--- src/rtl/mux_arb_nto1.sv ---
// N-to-1 valid/ready channel selector with ctrl-directed or round-robin grant,
// feeding a registered single-entry output stage and a saturating transfer counter.
module mux_arb_nto1 #(
  parameter int WIDTH  = 32,
  parameter int NUM_IN = 4,
  parameter int CNT_W  = 16,
  localparam int SEL_W = $clog2(NUM_IN)
) (
  input  logic                    clk,
  input  logic                    rst,
  input  logic                    mode,
  input  logic [SEL_W-1:0]        ctrl,
  input  logic [NUM_IN-1:0]       in_valid,
  input  logic [NUM_IN*WIDTH-1:0] in_data,
  output logic [NUM_IN-1:0]       in_ready,
  output logic                    out_valid,
  output logic [WIDTH-1:0]        out_data,
  output logic [SEL_W-1:0]        out_src,
  input  logic                    out_ready,
  output logic [CNT_W-1:0]        xfer_cnt
);

  logic                 vld_p1;
  logic [WIDTH-1:0]     data_p1;
  logic [SEL_W-1:0]     src_p1;
  logic [CNT_W-1:0]     cnt_p1;
  logic [SEL_W-1:0]     ptr;
  logic                 load;
  logic                 gnt_vld;
  logic [SEL_W-1:0]     gnt_idx;
  logic                 xfer;
  logic [WIDTH-1:0]     sel_data;

  function automatic logic [CNT_W-1:0] sat_inc(input logic [CNT_W-1:0] c);
    return (&c) ? c : c + 1'b1;
  endfunction

  function automatic logic [SEL_W-1:0] wrap_inc(input logic [SEL_W-1:0] g);
    return (g == SEL_W'(NUM_IN - 1)) ? '0 : g + 1'b1;
  endfunction

  // Grant: direct index in mode 0, first valid channel scanning up from ptr in mode 1
  always_comb begin
    int idx;
    gnt_vld = 1'b0;
    gnt_idx = '0;
    idx     = 0;
    if (!mode) begin
      for (int i = 0; i < NUM_IN; i++) begin
        if (ctrl == SEL_W'(i) && in_valid[i]) begin
          gnt_vld = 1'b1;
          gnt_idx = SEL_W'(i);
        end
      end
    end else begin
      for (int k = 0; k < NUM_IN; k++) begin
        idx = int'(ptr) + k;
        if (idx >= NUM_IN) idx = idx - NUM_IN;
        if (!gnt_vld && in_valid[idx]) begin
          gnt_vld = 1'b1;
          gnt_idx = SEL_W'(idx);
        end
      end
    end
  end

  assign load     = !vld_p1 || out_ready;
  assign xfer     = load && gnt_vld && !rst;
  assign in_ready = xfer ? (NUM_IN'(1) << gnt_idx) : '0;
  assign sel_data = in_data[int'(gnt_idx)*WIDTH +: WIDTH];

  // Stage p1: output register, counter and round-robin pointer
  always_ff @(posedge clk or posedge rst) begin
    if (rst) begin
      vld_p1  <= 1'b0;
      data_p1 <= '0;
      src_p1  <= '0;
      cnt_p1  <= '0;
      ptr     <= '0;
    end else if (xfer) begin
      vld_p1  <= 1'b1;
      data_p1 <= sel_data;
      src_p1  <= gnt_idx;
      cnt_p1  <= sat_inc(cnt_p1);
      if (mode) ptr <= wrap_inc(gnt_idx);
    end else if (out_ready) begin
      vld_p1  <= 1'b0;
    end
  end

  assign out_valid = vld_p1;
  assign out_data  = data_p1;
  assign out_src   = src_p1;
  assign xfer_cnt  = cnt_p1;

endmodule

--- config.mk ---
export PLATFORM = ihp-sg13g2
export DESIGN_NAME = mux_arb_nto1
export DESIGN_NICKNAME = d
export VERILOG_FILES = /design/src/rtl/mux_arb_nto1.sv
export SDC_FILE = /design/constraint.sdc
export NUM_CORES = 1
export LEC_CHECK = 0
export ABC_CLOCK_PERIOD_IN_PS = 2720
export BUFFER_PORTS_ARGS = -buffer_cell sg13g2_buf_2
export CAP_MARGIN = 40
export CORE_MARGIN = 22
export CORE_UTILIZATION = 40
export DETAILED_ROUTE_END_ITERATION = 16
export PLACE_DENSITY = 0.78
export SLEW_MARGIN = 10
export SYNTH_ARGS = -nofsm -noshare
export SYNTH_HDL_FRONTEND = slang
export SYNTH_SLANG_ARGS = --single-unit
export TNS_END_PERCENT = 1
--- constraint.sdc ---
create_clock -name clk -period 2.72 [get_ports clk]
set_clock_uncertainty 0.15 [all_clocks]
set_input_delay 0.544 -clock clk [delete_from_list [all_inputs] [get_ports clk]]
set_output_delay 0.544 -clock clk [all_outputs]
set_load 0.005 [all_outputs]
--- ihp-sg13g2_excerpts/config.mk ---
# From ihp-sg13g2/config.mk (excerpt)
# A value set with ?= is a default, which the design's own settings replace.
export DONT_USE_CELLS += \
sg13g2_lgcp_1 \
sg13g2_sighold \
sg13g2_slgcp_1 \
sg13g2_dfrbp_2
export CORE_MARGIN ?= 17.5
export PLACE_DENSITY ?= 0.65
export MIN_ROUTING_LAYER    ?= Metal2
export MAX_ROUTING_LAYER    ?= Metal5
--- ihp-sg13g2_excerpts/tech.lef ---
# From ihp-sg13g2/lef/sg13g2_tech.lef (excerpt)
LAYER Metal1
  TYPE ROUTING ;
  DIRECTION HORIZONTAL ;
  PITCH 0.42 ;
  WIDTH 0.16 ;
END Metal1
LAYER Metal2
  TYPE ROUTING ;
  DIRECTION VERTICAL ;
  PITCH 0.48 ;
  WIDTH 0.20 ;
END Metal2
LAYER Metal3
  TYPE ROUTING ;
  DIRECTION HORIZONTAL ;
  PITCH 0.42 ;
  WIDTH 0.20 ;
END Metal3
LAYER Metal4
  TYPE ROUTING ;
  DIRECTION VERTICAL ;
  PITCH 0.48 ;
  WIDTH 0.20 ;
END Metal4
LAYER Metal5
  TYPE ROUTING ;
  DIRECTION HORIZONTAL ;
  PITCH 0.42 ;
  WIDTH 0.20 ;
END Metal5
# From ihp-sg13g2/lef/sg13g2_stdcell.lef (excerpt)
SITE CoreSite
  CLASS CORE ;
  SIZE 0.48 BY 3.78 ;
END CoreSite
--- ihp-sg13g2_excerpts/setRC.tcl ---
# From ihp-sg13g2/setRC.tcl (excerpt)
# Resistance in kohm and capacitance in pF, per um of wire. Final timing uses extracted values instead.
set_layer_rc -layer Metal2 -resistance 2.53519E-03 -capacitance 1.69121E-04
set_layer_rc -layer Metal3 -resistance 1.54329E-03 -capacitance 1.82832E-04
set_layer_rc -layer Metal4 -resistance 6.31424E-04 -capacitance 1.66454E-04
set_layer_rc -layer Metal5 -resistance 6.84051E-04 -capacitance 8.57431E-05
set_wire_rc -signal -resistance 2.07259E-03 -capacitance 1.73072E-04
set_wire_rc -clock -resistance 2.48603E-03 -capacitance 1.44812E-04
--- ihp-sg13g2_excerpts/cells.lib ---
/* An excerpt, not the whole library; the values are those that the flow read. Cells: for some kinds
   of gate, the type with the most instances after synthesis of run 1. It also covers part of the
   worst setup path after synthesis of run 1. Some of that path's arcs have their delay table, in
   full. Everything else is left out. */
/* ihp-sg13g2/lib/sg13g2_stdcell_typ_1p20V_25C.lib */
library (sg13g2_stdcell_typ_1p20V_25C) {
  delay_model : table_lookup;
  capacitive_load_unit (1,pf);
  leakage_power_unit : "1pW";
  time_unit : "1ns";
  voltage_unit : "1V";
  nom_temperature : 25;
  nom_voltage : 1.2;
  operating_conditions (sg13g2_stdcell_typ_1p20V_25C) {
    process : 1;
    temperature : 25;
    voltage : 1.2;
  }
  lu_table_template (TIMING_DELAY_7x7ds1) {
    variable_1 : input_net_transition;
    variable_2 : total_output_net_capacitance;
  }
  cell (sg13g2_buf_1) {
    area : 7.2576;
    pin (X) {
      direction : "output";
      function : "A";
      timing () {
        related_pin : "A";
        timing_sense : positive_unate;
        timing_type : combinational;
        cell_fall (TIMING_DELAY_7x7ds1) {
          index_1 ("0.0186, 0.0966, 0.174, 0.3294, 0.6408, 1.263, 2.5074");
          index_2 ("0.001, 0.0234, 0.039, 0.0648, 0.108, 0.18, 0.3");
          values ( \
            "0.0526983, 0.107891, 0.142774, 0.200168, 0.296146, 0.455843, 0.722237", \
            "0.0854813, 0.142136, 0.177085, 0.234525, 0.330515, 0.491617, 0.756459", \
            "0.105421, 0.163464, 0.198522, 0.256115, 0.352066, 0.511884, 0.778005", \
            "0.132725, 0.194589, 0.229552, 0.287209, 0.383192, 0.54323, 0.809102", \
            "0.16867, 0.237272, 0.27227, 0.32979, 0.425438, 0.585066, 0.851331", \
            "0.212305, 0.292907, 0.329177, 0.387075, 0.482603, 0.641712, 0.908017", \
            "0.262584, 0.362418, 0.402889, 0.463657, 0.559591, 0.719389, 0.985341" \
          );
        }
      }
    }
    pin (A) {
      direction : "input";
      capacitance : 0.00226339;
    }
  }
  cell (sg13g2_dfrbpq_1) {
    area : 48.9888;
    cell_leakage_power : 510.516;
    pin (Q) {
      direction : "output";
      function : "IQ";
    }
    pin (CLK) {
      direction : "input";
      capacitance : 0.00276968;
    }
    pin (D) {
      direction : "input";
      capacitance : 0.00141962;
    }
    pin (RESET_B) {
      direction : "input";
      capacitance : 0.00508666;
    }
    ff (IQ,IQN) {
      clear : "RESET_B'";
      clocked_on : "CLK";
      next_state : "D";
    }
  }
  cell (sg13g2_nor2_1) {
    area : 7.2576;
    cell_leakage_power : 82.9235;
    pin (Y) {
      direction : "output";
      function : "!(A+B)";
      timing () {
        related_pin : "B";
        timing_sense : negative_unate;
        timing_type : combinational;
        cell_rise (TIMING_DELAY_7x7ds1) {
          index_1 ("0.0186, 0.0966, 0.174, 0.3294, 0.6408, 1.263, 2.5074");
          index_2 ("0.001, 0.0234, 0.039, 0.0648, 0.108, 0.18, 0.3");
          values ( \
            "0.0354437, 0.167884, 0.257977, 0.406183, 0.654438, 1.06774, 1.75696", \
            "0.0583183, 0.203188, 0.293381, 0.442158, 0.690831, 1.10461, 1.79402", \
            "0.0706742, 0.236449, 0.327929, 0.476635, 0.725244, 1.14, 1.82824", \
            "0.0875366, 0.294866, 0.395804, 0.54924, 0.798443, 1.21217, 1.90141", \
            "0.110238, 0.382659, 0.507416, 0.682432, 0.944948, 1.36212, 2.05097", \
            "0.139966, 0.503209, 0.664244, 0.885028, 1.19355, 1.64636, 2.34522", \
            "0.178398, 0.659607, 0.878351, 1.16965, 1.5666, 2.11326, 2.89652" \
          );
        }
      }
    }
    pin (A) {
      direction : "input";
      capacitance : 0.00304068;
    }
    pin (B) {
      direction : "input";
      capacitance : 0.00291906;
    }
  }
  cell (sg13g2_o21ai_1) {
    area : 9.072;
    cell_leakage_power : 126.64;
    pin (Y) {
      direction : "output";
      function : "!((A1+A2)*B1)";
    }
    pin (A1) {
      direction : "input";
      capacitance : 0.00337155;
    }
    pin (A2) {
      direction : "input";
      capacitance : 0.0033406;
    }
    pin (B1) {
      direction : "input";
      capacitance : 0.00320963;
    }
  }
}
==> Cells and area after synthesis of run 1, for the excerpt's cell types <==
{ "synth_cell_usage": {"columns": ["lib_cell", "count", "area_um2"], "rows": [
  ["o21ai_1", 67, 607.8],
  ["dfrbpq_1", 53, 2596.4],
  ["nor2_1", 42, 304.8],
  ["buf_1", 16, 116.1],
  ["types not in the excerpt (23)", 231, 2567.4],
  ["total", 409, 6192.5]
]} }

==> Cell delays on the worst setup path before layout of run 1 <==
Ideal clock, no wire load.
{ "synth_launch": {"path_type": "input-to-output", "input_arrival_ns": 0.5440} }
{ "synth_arcs": {"columns": ["lib_cell", "arc", "edge_in_out", "input_transition_ns", "load_cap_pF", "arc_delay_ns", "out_arrival_ns"], "rows": [
  ["inv_1", "A -> Y", "fall -> rise", 0.0000, 0.2730, 0.7644, 1.3084],
  ["nand2_1", "A -> Y", "rise -> fall", 1.1033, 0.0054, 0.1910, 1.4994],
  ["a221oi_1", "C1 -> Y", "fall -> rise", 0.1742, 0.0085, 0.1707, 1.6701],
  ["o21ai_1", "B1 -> Y", "rise -> fall", 0.1754, 0.0026, 0.0721, 1.7422],
  ["buf_2", "A -> X", "fall -> fall", 0.0549, 0.0179, 0.1009, 1.8431],
  ["buf_1", "A -> X", "fall -> fall", 0.0412, 0.0282, 0.1284, 1.9715],
  ["nor2_1", "B -> Y", "fall -> rise", 0.0941, 0.0050, 0.0834, 2.0549]
]} }
{ "synth_path_end": {"arrival_time_ns": 2.0549, "t_required_ns": 2.0260, "path_slack_ns": -0.0289} }

==> flow_metrics.env, run 1 <==
export IMPL_run_status="completed"
export IMPL_ir_drop_worst_case_vdd_v=0.005382
export IMPL_maxSlewHeadroom=0.8507
export IMPL_synth_most_common_cell="sg13g2_o21ai_1"
export IMPL_period_needed_ns=2.399
export IMPL_crit_path_max_fanout=8
export IMPL_holdCritPathClass="reg2reg"
export IMPL_fill_cells=880
export IMPL_grt_ovfl_total=0
export IMPL_dieArea_um2=28370
export IMPL_syn_nets=547
export IMPL_cp_cell_sequence="buf_2, buf_1, mux2_1, and3_1, a21o_1, nor2_1, nor3_1, buf_2"
export IMPL_cts_clk_slew_worst_paths_ns=0.05
export IMPL_diodes=0
export IMPL_synth_warnings=1
export IMPL_critical_path_buf_inv_count=3
export IMPL_reg_to_reg_critical_path_startpoint="ptr[0]"
export IMPL_cts_htree_levels=3
export IMPL_syn_mean_instance_area_um2=15.14
export IMPL_num_io_pins=193
export IMPL_place_worst_setup_slack_ns=0.3240
export IMPL_syn_inst=409
export IMPL_timing_reg2reg_worst_path_depth=9
export IMPL_cap_viol_max_count=0
export IMPL_critPathCaptureType="primary output"
export IMPL_num_vias=3736
export IMPL_storage_cell_area_um2=2596
export IMPL_critical_path_top_delay_family="simple AND/OR/NAND/NOR gates"
export IMPL_clkSinkCount=53
export IMPL_timing_critical_path_required_ns=2.03
export IMPL_critical_path_cell_count=8
export IMPL_antenna_violations_before_repair=0
export IMPL_max_slew_worst_pin_slew_ns=0.3744
export IMPL_crit_path_frequent_cell="sg13g2_buf_2"
export IMPL_area_growth_synth_to_final_pct=28.74
export IMPL_initial_utilization=0.4118
export IMPL_nWellTaps=0
export IMPL_die_width_um=168.4
export IMPL_fin_hold_ws_ns=0.1454
export IMPL_finalWeightedCongestion=0.6201
export IMPL_grt_pass1_vias=3832
export IMPL_post_route_cells_drive_above_1_share=0.3661
export IMPL_yosys_most_used_dff="sg13g2_dfrbpq_1"
export IMPL_worstReg2RegEnd="out_data[9]"
export IMPL_cellPowerDensity_nw_per_um2=323.9
export IMPL_finalMaxSlewViolations=0
export IMPL_port_buffers=192
export IMPL_hold_buffers=0
export IMPL_post_synth_num_cell_types=27
export IMPL_setup_viol=0
export IMPL_largest_net_degree_at_the_start_of_global_routing=9
export IMPL_synth_area_leaders="sg13g2_dfrbpq_1, sg13g2_o21ai_1, sg13g2_a221oi_1"
export IMPL_final_design_area_no_fill_um2=7972
export IMPL_synth_common_cells="sg13g2_o21ai_1, sg13g2_dfrbpq_1, sg13g2_nor2_1"
export IMPL_detailed_place_area_um2=7826
export IMPL_fanout_violations=0
export IMPL_drt_total_wl_um=18880
export IMPL_yosys_area_top_type="sg13g2_dfrbpq_1"
export IMPL_worstSetupStartpointType="input pin"
export IMPL_final_core_util=0.5302
export IMPL_setup_worst_path_end="in_ready[2]"
export IMPL_synth_seq_cells=53
export IMPL_multiInputGateArea_um2=2890
export IMPL_fin_crit_sh=0.8820
export IMPL_grt_setup_unrepaired="false"
export IMPL_clock_tree_buffer_depth=2
export IMPL_critical_path_cell_with_the_highest_stage_delay="sg13g2_nor2_1"
export IMPL_synth_area_um2=6193
export IMPL_cts_resized_gates=0
export IMPL_drc=0
export IMPL_numCtsBuffers=9
export IMPL_floorplan_core_area_um2=15040
export IMPL_data_arrival_critical_path_ns=1.71
export IMPL_dr_pass1_iters=4
export IMPL_finalNetCount=768
export IMPL_r2r_slack_ns=0.80
export IMPL_groute_usage_overall=0.08784
export IMPL_hold_viol_final=0
export IMPL_p_leak_nw=486.0
export IMPL_cts_root_buffer="sg13g2_buf_4"
export IMPL_total_power_mw=2.582
export IMPL_synth_top_area_frac=0.4193
export IMPL_post_dp_hpwl_um=16060
export IMPL_post_route_worst_setup_slack_ns=0.3209
export IMPL_grt_first_pass_wirelength_um=27700
export IMPL_postRouteAntennaNets=0
export IMPL_worst_setup_path_type="in2out"
export IMPL_cp_slowest_stage_delay_ns=0.32
export IMPL_worst_skew_pair_latency_ns=0.23
export IMPL_fin_setup_tns_ns=0
export IMPL_detailedRoute_firstIterationViolations=270
export IMPL_routed_via_density=5.921
export IMPL_avgRoutedWirePerCell_um=29.93
export IMPL_cts_tree="built"
export IMPL_finalNonFillerCells=631
export IMPL_synth_seq_area_share=0.4193
export IMPL_cp_startpoint="in_valid[2]"
export IMPL_post_cts_setup_buffers=0
export IMPL_instance_count_after_placement_with_tap_cells_included=619
export IMPL_fmax_mhz=416.8
export IMPL_floorplan_rows=32
export IMPL_fp_dieH_um=168.4
## kinds of logic after synthesis
family / share of synthesized area
DFF: 0.4193
buffers and inverters: 0.1140
muxes: 0.01758
AOI/OAI and AO/OA: 0.2417
xor gates and xnor gates: 0.03282
and+or+nand+nor: 0.1746
## where the power goes
| part | switching (mW) | internal (mW) | total, mW |
|---|---|---|---|
| clock | 0.178 | 0.126 | 0.304 |
| sequential | 0.108 | 1.36 | 1.47 |
| combinational | 0.443 | 0.369 | 0.811 |
## area by class of cell
| type | count | area share |
|---|---|---|
| Sequential cell | 53 | 0.3257 |
| Multi-Input combinational cell | 283 | 0.3625 |
| Inverter | 38 | 0.02617 |
| Timing Repair Buffer | 245 | 0.2672 |
| Clock buffer | 9 | 0.01639 |
| Clock inverter | 3 | 0.002048 |
## layout by cell type (no fill, tap or decap), types with 4 or more instances in the layout
cell type / n
sg13g2_nor2_1: 42
sg13g2_xnor2_1: 13
sg13g2_nor3_1: 4
sg13g2_dfrbpq_1: 53
sg13g2_o21ai_1: 67
sg13g2_buf_1: 51
sg13g2_a221oi_1: 34
sg13g2_and2_1: 5
sg13g2_inv_1: 40
sg13g2_buf_4: 9
sg13g2_buf_2: 194
sg13g2_nand2b_1: 7
sg13g2_mux2_1: 6
sg13g2_nand2_1: 14
sg13g2_a21oi_1: 38
sg13g2_nand4_1: 7
sg13g2_nand2_2: 24
sg13g2_a21o_1: 4
sg13g2_nand3_1: 6
## sequential cells by signal, indices dropped and copies added (netlist names)
register,cells
ptr,2
xfer_cnt,16
out_data,32
out_valid,1
out_src,2
## worst min-delay path by stage
stage,start,to,slack (ns),cells after the start
floorplan,xfer_cnt[4],xfer_cnt[4],0.13,1
global placement,xfer_cnt[11],xfer_cnt[11],0.13,1
detailed placement,xfer_cnt[12],xfer_cnt[12],0.13,1
CTS,xfer_cnt[9],xfer_cnt[9],0.15,1
global route,xfer_cnt[6],xfer_cnt[6],0.17,1
finish,xfer_cnt[9],xfer_cnt[9],0.15,1
## routing by layer
| metal | track usage | wire length (um) | vias to the layer above |
|---|---|---|---|
| Metal1 | - | - | 1911 |
| Metal2 | 0.2243 | 9995 | 1680 |
| Metal3 | 0.1366 | 8224 | 145 |
| Metal4 | 0.0004804 | 664 | 0 |
| Metal5 | 0 | 0 | - |
(Power assumes the default switching activity.)
==> inputs of run 2 (changes only) <==
--- a/config.mk
+++ b/config.mk
@@ -5,13 +5,12 @@
 export SDC_FILE = /design/constraint.sdc
 export NUM_CORES = 1
 export LEC_CHECK = 0
-export ABC_CLOCK_PERIOD_IN_PS = 2720
 export BUFFER_PORTS_ARGS = -buffer_cell sg13g2_buf_2
 export CAP_MARGIN = 40
 export CORE_MARGIN = 22
-export CORE_UTILIZATION = 40
+export CORE_UTILIZATION = 24
 export DETAILED_ROUTE_END_ITERATION = 16
-export PLACE_DENSITY = 0.78
+export PLACE_DENSITY = 0.53
 export SLEW_MARGIN = 10
 export SYNTH_ARGS = -nofsm -noshare
 export SYNTH_HDL_FRONTEND = slang
==> run 2 against run 1 <==
Effect of this change: core utilization down 21 points; sequential power about the same; total power up 6.2%; clock power increased by 48%; combinational power increased by 2%; count of clock-buffer cells in the layout unchanged; design area rose by 1.4%; sequential cell count unchanged; global-route usage is 2.4 points lower; wire length rose by 7.5%; die area is 48% higher; critical path type unchanged; critical endpoint is now in_ready[0]; largest power group unchanged; highest routed layer unchanged.
==> flow_metrics.env, run 2 (same netlist as run 1, synthesis figures left out) <==
export IMPL_final_design_area_no_fill_um2=8081
export IMPL_area_growth_synth_to_final_pct=30.50
export IMPL_max_slew_worst_pin_slew_ns=0.4901
export IMPL_post_route_worst_setup_slack_ns=0.3439
export IMPL_floorplan_core_area_um2=25450
export IMPL_num_io_pins=193
export IMPL_num_vias=3671
export IMPL_maxSlewHeadroom=0.8046
export IMPL_finalNonFillerCells=635
export IMPL_cts_root_buffer="sg13g2_buf_8"
export IMPL_clock_tree_buffer_depth=2
export IMPL_finalMaxSlewViolations=0
export IMPL_dieArea_um2=41870
export IMPL_fanout_violations=0
export IMPL_worstSetupStartpointType="input pin"
export IMPL_r2r_slack_ns=0.79
export IMPL_reg_to_reg_critical_path_startpoint="ptr[1]"
export IMPL_drc=0
export IMPL_period_needed_ns=2.376
export IMPL_routed_via_density=5.781
export IMPL_final_common_cell="sg13g2_buf_2"
export IMPL_worst_setup_path_type="in2out"
export IMPL_grt_setup_unrepaired="false"
export IMPL_fin_setup_tns_ns=0
export IMPL_numCtsBuffers=9
export IMPL_p_leak_nw=1115
export IMPL_postRouteAntennaNets=0
export IMPL_groute_usage_overall=0.06365
export IMPL_detailed_place_area_um2=7853
export IMPL_run_status="completed"
export IMPL_data_arrival_critical_path_ns=1.68
export IMPL_fill_cells=1771
export IMPL_fmax_mhz=420.9
export IMPL_critPathCaptureType="primary output"
export IMPL_largest_net_degree_at_the_start_of_global_routing=9
export IMPL_grt_pass1_vias=3851
export IMPL_initial_utilization=0.2433
export IMPL_setup_worst_path_end="in_ready[0]"
export IMPL_diodes=0
export IMPL_ir_drop_worst_case_vdd_v=0.003234
export IMPL_holdCritPathClass="reg2reg"
export IMPL_cap_viol_max_count=0
export IMPL_cts_clk_slew_worst_paths_ns=0.03
export IMPL_die_width_um=204.6
export IMPL_timing_reg2reg_worst_path_depth=8
export IMPL_fin_crit_sh=0.8736
export IMPL_final_core_util=0.3175
export IMPL_floorplan_rows=42
export IMPL_cts_resized_gates=0
export IMPL_finalNetCount=772
export IMPL_antenna_violations_before_repair=0
export IMPL_setup_viol=0
export IMPL_port_buffers=192
export IMPL_mostFrequentLayoutCells="sg13g2_buf_2, sg13g2_o21ai_1, sg13g2_buf_1"
export IMPL_total_power_mw=2.743
export IMPL_post_dp_hpwl_um=17220
export IMPL_grt_ovfl_total=0
export IMPL_avgRoutedWirePerCell_um=31.96
export IMPL_timing_critical_path_required_ns=2.03
export IMPL_worstReg2RegEnd="out_data[16]"
export IMPL_post_cts_setup_buffers=0
export IMPL_post_route_cells_drive_above_1_share=0.3622
export IMPL_largest_register_ffs=32
export IMPL_place_worst_setup_slack_ns=0.2429
export IMPL_cts_htree_levels=3
export IMPL_worst_skew_pair_latency_ns=0.18
export IMPL_hold_buffers=0
export IMPL_cellPowerDensity_nw_per_um2=339.4
export IMPL_clkSinkCount=53
export IMPL_cts_tree="built"
export IMPL_fin_hold_ws_ns=0.1413
export IMPL_cp_startpoint="in_valid[2]"
export IMPL_detailedRoute_firstIterationViolations=134
export IMPL_fp_dieH_um=204.6
export IMPL_dr_pass1_iters=4
export IMPL_nWellTaps=0
export IMPL_hold_viol_final=0
export IMPL_instance_count_after_placement_with_tap_cells_included=623
export IMPL_finalWeightedCongestion=0.6066
export IMPL_crit_path_max_fanout=8
export IMPL_drt_total_wl_um=20290
export IMPL_grt_first_pass_wirelength_um=29330
run 2: final cells by class:
| type | count | area, um2 | share of cell area |
|---|---|---|---|
| Multi-Input combinational cell | 283 | 2890 | 0.3577 |
| Sequential cell | 53 | 2596 | 0.3213 |
| Inverter | 38 | 208.7 | 0.02582 |
| Clock inverter | 3 | 16.33 | 0.002021 |
| Clock buffer | 9 | 212.3 | 0.02627 |
| Timing Repair Buffer | 249 | 2157 | 0.2670 |
run 2: worst min-delay path by stage:
| stage | cells past startpoint | end | from |
|---|---|---|---|
| 6_report | 1 | xfer_cnt[9] | xfer_cnt[9] |
| 5_1_grt | 1 | xfer_cnt[12] | xfer_cnt[12] |
| 4_1_cts | 1 | xfer_cnt[9] | xfer_cnt[9] |
| 3_5_place_dp | 1 | xfer_cnt[9] | xfer_cnt[9] |
| 3_3_place_gp | 1 | xfer_cnt[11] | xfer_cnt[11] |
| 2_1_floorplan | 1 | xfer_cnt[4] | xfer_cnt[4] |
run 2: metal layers:
layer | vias up | wire [um] | GRT usage
Metal1 | 1918 | - | -
Metal2 | 1676 | 10540 | 0.1534
Metal3 | 77 | 9449 | 0.1061
Metal4 | 0 | 303 | 0
Metal5 | - | 0 | 0
run 2: worst max-delay path, cell delays in order:
cell	delay, ns
sg13g2_buf_2	0.08
sg13g2_buf_1	0.10
sg13g2_mux2_1	0.12
sg13g2_and3_1	0.09
sg13g2_a21o_1	0.17
sg13g2_or2_1	0.23
sg13g2_nor3_1	0.21
sg13g2_buf_2	0.13
run 2: where the power goes:
group          internal (mW)  switching (mW)
Combinational          0.372           0.452
Sequential              1.36           0.104
Clock                  0.247           0.203
==> inputs of run 3 (changes only) <==
--- a/config.mk
+++ b/config.mk
@@ -5,9 +5,10 @@
 export SDC_FILE = /design/constraint.sdc
 export NUM_CORES = 1
 export LEC_CHECK = 0
+export ABC_CLOCK_PERIOD_IN_PS = 2720
 export BUFFER_PORTS_ARGS = -buffer_cell sg13g2_buf_2
 export CAP_MARGIN = 40
-export CORE_MARGIN = 22
+export CORE_MARGIN = 20
 export CORE_UTILIZATION = 24
 export DETAILED_ROUTE_END_ITERATION = 16
 export PLACE_DENSITY = 0.53
==> run 3 against run 2 <==
Effect of this change: via count down 2.4%; design area down 0.38%; count of clock-buffer cells in the layout unchanged; highest routed layer unchanged; largest power group unchanged; first-iteration DRC count up 11%; non-clock buffer count down 4.
==> flow_metrics.env, run 3 (same netlist as run 1, synthesis figures left out) <==
export IMPL_cts_tree="built"
export IMPL_routed_wl_metal4_um=83
export IMPL_numCtsBuffers=9
export IMPL_instance_count_after_placement_with_tap_cells_included=619
export IMPL_critical_path_cell_with_the_highest_stage_delay="sg13g2_a221oi_1"
export IMPL_crit_path_frequent_cell="sg13g2_buf_2"
export IMPL_detailedRoute_firstIterationViolations=149
export IMPL_data_arrival_critical_path_ns=1.72
export IMPL_fin_setup_tns_ns=0
export IMPL_groute_usage_overall=0.06403
export IMPL_hold_path_end="xfer_cnt[7]"
export IMPL_dr_pass1_iters=4
export IMPL_initial_utilization=0.2492
export IMPL_largest_register_ffs=32
export IMPL_hold_viol_final=0
export IMPL_timing_critical_path_required_ns=2.03
export IMPL_nWellTaps=0
export IMPL_worst_setup_path_type="in2out"
export IMPL_p_leak_nw=1080
export IMPL_critical_path_buf_inv_count=3
export IMPL_worst_skew_pair_latency_ns=0.18
export IMPL_die_width_um=200.6
export IMPL_cts_htree_levels=3
export IMPL_diodes=0
export IMPL_port_buffers=192
export IMPL_crit_path_max_fanout=6
export IMPL_cp_cell_sequence="buf_2, buf_1, mux2_1, a21oi_1, a221oi_1, o21ai_1, nor2_1, buf_2"
export IMPL_min_delay_path_depth=1
export IMPL_dieArea_um2=40250
export IMPL_fill_cells=1713
export IMPL_clock_tree_buffer_depth=2
export IMPL_ir_drop_worst_case_vdd_v=0.004307
export IMPL_cap_viol_max_count=0
export IMPL_final_core_util=0.3240
export IMPL_post_route_cells_drive_above_1_share=0.3629
export IMPL_period_needed_ns=2.412
export IMPL_largest_net_degree_at_the_start_of_global_routing=9
export IMPL_r2r_slack_ns=0.75
export IMPL_mostFrequentLayoutCells="sg13g2_buf_2, sg13g2_o21ai_1, sg13g2_dfrbpq_1, sg13g2_buf_1, sg13g2_nor2_1"
export IMPL_dr_wl_metal3_um=9919
export IMPL_cellPowerDensity_nw_per_um2=339.8
export IMPL_fmax_mhz=414.6
export IMPL_post_cts_setup_buffers=0
export IMPL_grt_first_pass_wirelength_um=28840
export IMPL_postRouteAntennaNets=0
export IMPL_avgRoutedWirePerCell_um=31.22
export IMPL_cp_startpoint="in_valid[2]"
export IMPL_grt_pass1_vias=3977
export IMPL_cp_slowest_stage_delay_ns=0.26
export IMPL_finalWeightedCongestion=0.6034
export IMPL_num_vias=3582
export IMPL_grt_setup_unrepaired="false"
export IMPL_cts_resized_gates=0
export IMPL_fp_dieH_um=200.6
export IMPL_finalNetCount=768
export IMPL_cts_clk_slew_worst_paths_ns=0.03
export IMPL_finalMaxSlewViolations=0
export IMPL_fanout_violations=0
export IMPL_finalNonFillerCells=631
export IMPL_cts_root_buffer="sg13g2_buf_8"
export IMPL_run_status="completed"
export IMPL_maxSlewHeadroom=0.8637
export IMPL_antenna_violations_before_repair=0
export IMPL_holdCritStartpoint="xfer_cnt[7]"
export IMPL_grt_ovfl_total=0
export IMPL_floorplan_rows=41
export IMPL_fin_crit_sh=0.8867
export IMPL_floorplan_core_area_um2=24850
export IMPL_drt_total_wl_um=19700
export IMPL_critPathCaptureType="primary output"
export IMPL_metal2_length_um=9694
export IMPL_worstReg2RegEnd="out_data[29]"
export IMPL_clkSinkCount=53
export IMPL_max_slew_worst_pin_slew_ns=0.3417
export IMPL_area_growth_synth_to_final_pct=30.00
export IMPL_timing_reg2reg_worst_path_depth=9
export IMPL_final_common_cell="sg13g2_buf_2"
export IMPL_reg_to_reg_critical_path_startpoint="ptr[0]"
export IMPL_holdCritPathClass="reg2reg"
export IMPL_multiInputGateArea_um2=2890
export IMPL_drc=0
export IMPL_storage_cell_area_um2=2596
export IMPL_routed_via_density=5.677
export IMPL_post_dp_hpwl_um=16590
export IMPL_critical_path_top_delay_family="compound AO/OA/AOI/OAI gates"
export IMPL_hold_buffers=0
export IMPL_worstSetupStartpointType="input pin"
export IMPL_setup_viol=0
export IMPL_num_io_pins=193
==> run 3: how the worst max path moves through the flow <==
stage | endpoint | slack, ns | depth (start not counted)
after detailed placement | out_data[18] | 0.22 | 9
final | in_ready[3] | 0.31 | 8
after global placement | out_data[31] | 0.28 | 10
after CTS | in_ready[3] | 0.27 | 8
after global routing | in_ready[3] | 0.13 | 8
after floorplan | in_ready[1] | 0.41 | 7
==> run 3: per-layer routing <==
layer / track usage / share of wire / vias up
Metal1: - / - / 1906
Metal2: 0.1437 / 0.49 / 1646
Metal3: 0.1151 / 0.50 / 30
Metal4: 0 / 0.0042 / 0
Metal5: 0 / 0 / -
==> run 3: area by class of cell <==
class	instances	share of cell area
multi-input combinational	283	0.3590
timing repair buffer	245	0.2641
inverter	38	0.02592
clock inverter	3	0.002028
sequential	53	0.3225
clock buffer	9	0.02637
==> run 3: worst reg2reg max path, stage delays in order (launching register included) <==
cell and delay (ns):
sg13g2_dfrbpq_1 0.22, sg13g2_nand2b_1 0.10, sg13g2_o21ai_1 0.06, sg13g2_a21o_1 0.23
sg13g2_nor2_1 0.13, sg13g2_buf_1 0.20, sg13g2_buf_1 0.22, sg13g2_buf_1 0.24
sg13g2_a21oi_1 0.11, sg13g2_a221oi_1 0.16
==> run 3: through the flow <==
stage                     hold WS, ns  power, mW  cell area [um2]  setup slack, ns
after floorplan                0.1266      1.964             6194           0.4138
after global placement         0.1295      2.292             7822           0.2781
after detailed placement       0.1328      2.303             7822           0.2218
after CTS                      0.1425      2.773             8050           0.2746
after global routing           0.1531      2.905             8050           0.1314
final                          0.1427      2.736             8050           0.3083
==> run 3: power breakdown <==
| group | switching [mW] | internal [mW] |
|---|---|---|
| Clock | 0.207 | 0.247 |
| Combinational | 0.441 | 0.367 |
| Sequential | 0.108 | 1.36 |
